--- src/rtl/etroc_multi_link_monitor.sv ---
// ETROC multi-link monitor.
// Counts header, data and trigger events per link over a fixed statistics
// window, tracks lock losses per link, and presents the statistics of one
// selected link on registered outputs.
module etroc_multi_link_monitor #(
    parameter int NCH         = 4,
    parameter int CNT_W       = 32,
    parameter int TICK_CLOCKS = 40000000,
    parameter int REFRESH_W   = 16,
    parameter int SEL_W       = 2
) (
    input  logic                 clk40,
    input  logic                 reset,
    input  logic                 clr,
    input  logic                 enable,
    input  logic [SEL_W-1:0]     ch_sel,
    input  logic [NCH-1:0]       link_valid,
    input  logic [2*NCH-1:0]     link_type,
    input  logic [NCH-1:0]       link_aligned,
    input  logic [NCH-1:0]       trig_synched,
    input  logic [NCH-1:0]       trig_pulse,
    output logic [CNT_W-1:0]     header_count,
    output logic [CNT_W-1:0]     data_count,
    output logic [CNT_W-1:0]     trig_count,
    output logic [CNT_W-1:0]     unlock_count,
    output logic [REFRESH_W-1:0] refresh_count,
    output logic                 tick,
    output logic [NCH-1:0]       locked_mask,
    output logic                 any_saturated
);

    localparam int                 TIMER_W    = (TICK_CLOCKS > 1) ? $clog2(TICK_CLOCKS) : 1;
    localparam logic [TIMER_W-1:0] TIMER_LAST = TIMER_W'(TICK_CLOCKS - 1);
    localparam logic [CNT_W-1:0]   CNT_MAX    = '1;

    localparam logic [1:0] TYPE_HEADER = 2'b00;
    localparam logic [1:0] TYPE_DATA   = 2'b01;

    // Saturating increment: counters stick at all-ones instead of wrapping.
    function automatic logic [CNT_W-1:0] sat_inc(input logic [CNT_W-1:0] v, input logic inc);
        return (inc && (v != CNT_MAX)) ? v + CNT_W'(1) : v;
    endfunction

    logic [TIMER_W-1:0]   r_timer;
    logic                 r_tick;
    logic [REFRESH_W-1:0] r_refresh;
    logic [NCH-1:0]       r_locked_mask;
    logic                 r_any_sat;

    logic [CNT_W-1:0] r_hdr_acc [NCH];
    logic [CNT_W-1:0] r_dat_acc [NCH];
    logic [CNT_W-1:0] r_trg_acc [NCH];
    logic [CNT_W-1:0] r_hdr_lat [NCH];
    logic [CNT_W-1:0] r_dat_lat [NCH];
    logic [CNT_W-1:0] r_trg_lat [NCH];
    logic [CNT_W-1:0] r_unlock  [NCH];

    logic [CNT_W-1:0] r_hdr_out;
    logic [CNT_W-1:0] r_dat_out;
    logic [CNT_W-1:0] r_trg_out;
    logic [CNT_W-1:0] r_unl_out;

    logic [NCH-1:0] w_linked;
    logic [NCH-1:0] w_hdr_ev;
    logic [NCH-1:0] w_dat_ev;
    logic [NCH-1:0] w_trg_ev;
    logic           w_wrap;
    logic           w_sat_any;

    assign w_linked = link_aligned & trig_synched;
    assign w_wrap   = enable && (r_timer == TIMER_LAST);

    // Decode per-channel event strobes from the valid/type/trigger inputs.
    always_comb begin
        // NOTE: every combinational output gets a default first so no path leaves it unassigned (no latch).
        w_hdr_ev = '0;
        w_dat_ev = '0;
        w_trg_ev = '0;
        for (int i = 0; i < NCH; i++) begin
            w_hdr_ev[i] = link_valid[i] && (link_type[2*i +: 2] == TYPE_HEADER);
            w_dat_ev[i] = link_valid[i] && (link_type[2*i +: 2] == TYPE_DATA);
            w_trg_ev[i] = trig_pulse[i];
        end
    end

    // Flag any counter currently sitting at its saturation value.
    always_comb begin
        w_sat_any = 1'b0;
        for (int i = 0; i < NCH; i++) begin
            if ((r_hdr_acc[i] == CNT_MAX) || (r_dat_acc[i] == CNT_MAX) ||
                (r_trg_acc[i] == CNT_MAX) || (r_unlock[i] == CNT_MAX))
                w_sat_any = 1'b1;
        end
    end

    // Shared window timer, end-of-window pulse and completed-window count.
    always_ff @(posedge clk40 or negedge reset) begin
        if (!reset) begin
            // NOTE: state registers use non-blocking assignments so every flop samples pre-edge values.
            r_timer   <= '0;
            r_tick    <= 1'b0;
            r_refresh <= '0;
        end else if (clr) begin
            r_timer   <= '0;
            r_tick    <= 1'b0;
            r_refresh <= '0;
        end else begin
            r_tick <= w_wrap;
            if (enable) begin
                if (w_wrap) begin
                    r_timer   <= '0;
                    r_refresh <= r_refresh + REFRESH_W'(1);
                end else begin
                    r_timer <= r_timer + TIMER_W'(1);
                end
            end
        end
    end

    // Lock tracking: registered lock mask doubles as the previous-cycle
    // value for detecting 1->0 transitions; unlock counts ignore enable.
    always_ff @(posedge clk40 or negedge reset) begin
        if (!reset) begin
            r_locked_mask <= '0;
            for (int i = 0; i < NCH; i++) r_unlock[i] <= '0;
        end else if (clr) begin
            r_locked_mask <= '0;
            for (int i = 0; i < NCH; i++) r_unlock[i] <= '0;
        end else begin
            r_locked_mask <= w_linked;
            for (int i = 0; i < NCH; i++)
                r_unlock[i] <= sat_inc(r_unlock[i], r_locked_mask[i] && !w_linked[i]);
        end
    end

    // Per-channel window accumulators and latched counts. An event on the
    // wrap cycle seeds the new window rather than closing the old one.
    always_ff @(posedge clk40 or negedge reset) begin
        if (!reset) begin
            // NOTE: these small arrays are flops, not RAM, and must read 0 out of reset, so each entry is reset.
            for (int i = 0; i < NCH; i++) begin
                r_hdr_acc[i] <= '0;
                r_dat_acc[i] <= '0;
                r_trg_acc[i] <= '0;
                r_hdr_lat[i] <= '0;
                r_dat_lat[i] <= '0;
                r_trg_lat[i] <= '0;
            end
        end else if (clr) begin
            for (int i = 0; i < NCH; i++) begin
                r_hdr_acc[i] <= '0;
                r_dat_acc[i] <= '0;
                r_trg_acc[i] <= '0;
                r_hdr_lat[i] <= '0;
                r_dat_lat[i] <= '0;
                r_trg_lat[i] <= '0;
            end
        end else begin
            for (int i = 0; i < NCH; i++) begin
                if (!w_linked[i]) begin
                    r_hdr_acc[i] <= '0;
                    r_dat_acc[i] <= '0;
                    r_trg_acc[i] <= '0;
                    r_hdr_lat[i] <= '0;
                    r_dat_lat[i] <= '0;
                    r_trg_lat[i] <= '0;
                end else if (enable) begin
                    if (w_wrap) begin
                        r_hdr_lat[i] <= r_hdr_acc[i];
                        r_dat_lat[i] <= r_dat_acc[i];
                        r_trg_lat[i] <= r_trg_acc[i];
                        r_hdr_acc[i] <= CNT_W'(w_hdr_ev[i]);
                        r_dat_acc[i] <= CNT_W'(w_dat_ev[i]);
                        r_trg_acc[i] <= CNT_W'(w_trg_ev[i]);
                    end else begin
                        r_hdr_acc[i] <= sat_inc(r_hdr_acc[i], w_hdr_ev[i]);
                        r_dat_acc[i] <= sat_inc(r_dat_acc[i], w_dat_ev[i]);
                        r_trg_acc[i] <= sat_inc(r_trg_acc[i], w_trg_ev[i]);
                    end
                end
            end
        end
    end

    // Sticky saturation flag.
    always_ff @(posedge clk40 or negedge reset) begin
        if (!reset)
            r_any_sat <= 1'b0;
        else if (clr)
            r_any_sat <= 1'b0;
        else
            r_any_sat <= r_any_sat | w_sat_any;
    end

    // Registered output mux for the selected channel; out-of-range selects read 0.
    always_ff @(posedge clk40 or negedge reset) begin
        if (!reset) begin
            r_hdr_out <= '0;
            r_dat_out <= '0;
            r_trg_out <= '0;
            r_unl_out <= '0;
        end else if (clr) begin
            r_hdr_out <= '0;
            r_dat_out <= '0;
            r_trg_out <= '0;
            r_unl_out <= '0;
        end else begin
            r_hdr_out <= '0;
            r_dat_out <= '0;
            r_trg_out <= '0;
            r_unl_out <= '0;
            for (int i = 0; i < NCH; i++) begin
                if (ch_sel == SEL_W'(i)) begin
                    r_hdr_out <= r_hdr_lat[i];
                    r_dat_out <= r_dat_lat[i];
                    r_trg_out <= r_trg_lat[i];
                    r_unl_out <= r_unlock[i];
                end
            end
        end
    end

    assign header_count  = r_hdr_out;
    assign data_count    = r_dat_out;
    assign trig_count    = r_trg_out;
    assign unlock_count  = r_unl_out;
    assign refresh_count = r_refresh;
    assign tick          = r_tick;
    assign locked_mask   = r_locked_mask;
    assign any_saturated = r_any_sat;

endmodule

--- config.mk ---
export PLATFORM = asap7
export DESIGN_NAME = etroc_multi_link_monitor
export DESIGN_NICKNAME = d
export VERILOG_FILES = /design/src/rtl/etroc_multi_link_monitor.sv
export SDC_FILE = /design/constraint.sdc
export NUM_CORES = 2
export LEC_CHECK = 0
export BUFFER_PORTS_ARGS = -buffer_cell BUFx4_ASAP7_75t_R
export CORE_MARGIN = 2.5
export CORE_UTILIZATION = 56
export CORNER = TC
export CTS_CLUSTER_SIZE = 12
export DETAILED_ROUTE_END_ITERATION = 8
export GPL_TIMING_DRIVEN = 0
export PLACE_DENSITY = 0.73
export SKIP_LAST_GASP = 1
export SYNTH_ARGS = -nofsm -noshare
export SYNTH_HDL_FRONTEND = slang
export SYNTH_SLANG_ARGS = --single-unit
--- constraint.sdc ---
# times in ps, capacitances in fF
create_clock -name clk40 -period 597 [get_ports clk40]
set_input_delay 59.7 -clock clk40 [delete_from_list [all_inputs] [get_ports clk40]]
set_output_delay 59.7 -clock clk40 [all_outputs]
set_load 2 [all_outputs]
==> metrics.txt <==
largest area contributor in the netlist DFFASRHQNx1; Largest stage delay, worst path 72 ps; Inserted Diodes 0; Hold Crit Class in2reg; YS warnings 1; asr flop ratio synth 1.000; RSZ-0062 raised after global routing false; Die Span X 42.30 microns; Worst-path clk slew 12 ps; post-synthesis instance area 779.2 sq um; share of the synthesized area in the top cell type 0.5215; Gate Count Post-Synth 4935; Setup crit start kind register; required time of the critical path 680 ps; deepest clock path buffer count 3; Final ANT Viol Nets 0; CTS sink cnt 1072; Rows 137; area delta synth->final 14.46%; Slew Viols, Final 115; nets 6338; via density per instance 8.333; Yosys cell types 34; total global routing overflow 0; Setup violations, final 0; drt wl/cell 3.037 microns; crit share post-route 0.8845; Most common cell on crit path BUFx2; relative slew slack -0.2227; Synth area leaders DFFASRHQNx1, OAI22x1, NAND2x1, OA211x2, INVx1; worst path bufs/invs 2; Ports 180; total die area 1789 sq um; clk root buf BUFx8; layout cell share with drive strength beyond 1 0.2464; Most used DFF post-synth DFFASRHQNx1; FMAX 1894 MHz; critical path capture point type register; Syn Area/Cell 0.1579 sq um; actual slew at the worst max-slew pin 391.3 ps; worst setup margin 68.96 ps; GP Congestion 0.6232; H-tree depth 3; max-cap violations 0; most frequent cells in the layout DFFASRHQNx1, TIEHIx1, INVx1, NAND2x1, OAI22x1; TNS Setup 0 ps; Leak 0.5983 uW; iteration count of the initial detailed-routing pass 4; vias in the first global route 47280; DR iter-0 viols 1703; Routed WL 20210 microns; failing checks slew limit; slowest CP cell DFFASRHQNx1; CTS tree built; CP Cell Sequence OR5x1, OR4x1, NOR2x1, AND3x1, BUFx2, NAND2x1, BUFx2, OAI22x1; CTS buffer count 99; total core area 1378 sq um; number of remaining DRC errors 0; dpl ws 81.68 ps; global-route wire length before repair 29280 microns; Initial Util 0.5654; Tmin final 528.0 ps; Setup Skew 12.42 ps; Seq/Total Area, Yosys 0.5215; critical path arrival 611 ps; Yosys reg bits 1072; worst skew pair latency 115 ps; Die Ht 42.30 microns; largest net degree at the start of global routing 122; peak supply drop 0.003114 V; Tot GR Track Use 0.1306; cell family contributing the most delay on the critical path simple AND/OR/NAND/NOR gates; kind of critical path reg2reg; peak fanout along the critical path 10; status finished, violations left; via count 55450; post-CTS setup repair buffer count 0; Power Density 3893 nW/um^2; hpwl dp 15260 microns; Hold Vio Cnt, Final 0; PortBufs 176
==> sequential cells by signal (all words and copies together) (netlist names) <==
signal and count:
r_dat_lat 128, data_count 32, r_dat_acc 128, r_hdr_lat 128, any_saturated 1, r_trg_acc 128, r_hdr_acc 128, unlock_count 32
trig_count 32, r_trg_lat 128, header_count 32, refresh_count 16, locked_mask 4, r_unlock 128, r_timer 26, tick 1
==> cell type report <==
type,count,area [sq um]
fill,7098,486.3
buffer,319,23.49
clock buffer,103,31.73
tap,343,10.00
inverter,547,23.93
multi-input combinational,2996,325.4
clock inverter,2,0.4666
sequential,1072,406.4
tie,1072,46.89
timing repair buffer,201,23.66
==> worst paths after layout <==
check                               start        endpoint  slack (ps)  cells past startpoint
setup / recovery               r_timer[3]   r_dat_lat[85]          69                      8
hold / removal              link_valid[1]   r_dat_acc[64]          10                      4
setup reg to reg               r_timer[3]   r_dat_lat[85]          69                      8
hold reg to reg            r_hdr_acc[108]  r_hdr_lat[108]          55                      1
max in group asynchronous           reset   r_trg_acc[43]         306                      5
min in group asynchronous           reset  r_hdr_acc[110]          14                      4
==> worst min-delay path: stages <==
cell and delay, ps:
BUFx4 22, AND3x1 27, AOI221x1 17, AOI21x1 8
==> stage by stage <==
stage	hold WS (ps)	instance area, sq um	utilization	total power, uW	cells
after floorplan	38.54	826.1	-	1437	6006
after global placement	57.00	854.0	0.6197	1557	6525
after detailed placement	57.30	858.1	0.6226	1566	6534
after CTS	0.3035	891.5	0.6468	3468	6654
after global routing	3.996	891.9	0.6471	3558	6655
final	9.903	891.9	0.6471	3473	6655
==> where the power goes <==
part           switching [uW]  leakage (uW)  internal [uW]
Sequential               7.49         0.152           1190
Clock                     798        0.0506           1120
Combinational             248         0.396            104
==> cell families (layout without fill, tap and decap cells) <==
| kind of cell | after synthesis | after routing | share of synthesized area |
|---|---|---|---|
| buffers and inverters | 866 | 1172 | 0.06085 |
| AO/OA/AOI/OAI | 1235 | 1235 | 0.1959 |
| XOR/XNOR | 152 | 152 | 0.03128 |
| flip-flops | 1072 | 1072 | 0.5215 |
| AND/OR/NAND/NOR | 1609 | 1609 | 0.1904 |
| other | 1 | 1072 | 0.00005613 |
==> synthesized netlist by cell type (23+ instances only) <==
cell            n
OR2x2         104
NAND2x1       419
DFFASRHQNx1  1072
OR3x1         251
XNOR2x2        68
AO21x1         95
BUFx2         303
AOI21x1        58
AND3x1        217
OAI22x1       369
XOR2x2         84
OA211x2       308
NOR2x1        100
OAI21x1       161
INVx1         547
AND2x2        186
OR4x1         199
AO22x1         23
OR5x1          83
OA21x2        169
==> metal layers <==
metal	routed length [microns]	part of all wire	track usage
M3	9817	0.49	0.2610
M7	14	0.00069	0.0008600
M5	569	0.028	0.02572
M6	24	0.0012	0.001111
M2	6554	0.32	0.3074
M4	3231	0.16	0.04707
==> what timing repair did <==
item,in CTS,in global routing
setup endpoints to repair,0,0
endpoints found under the hold margin,123,0
hold buffers,15,0
Note: power is estimated with default switching activity, not from simulation.
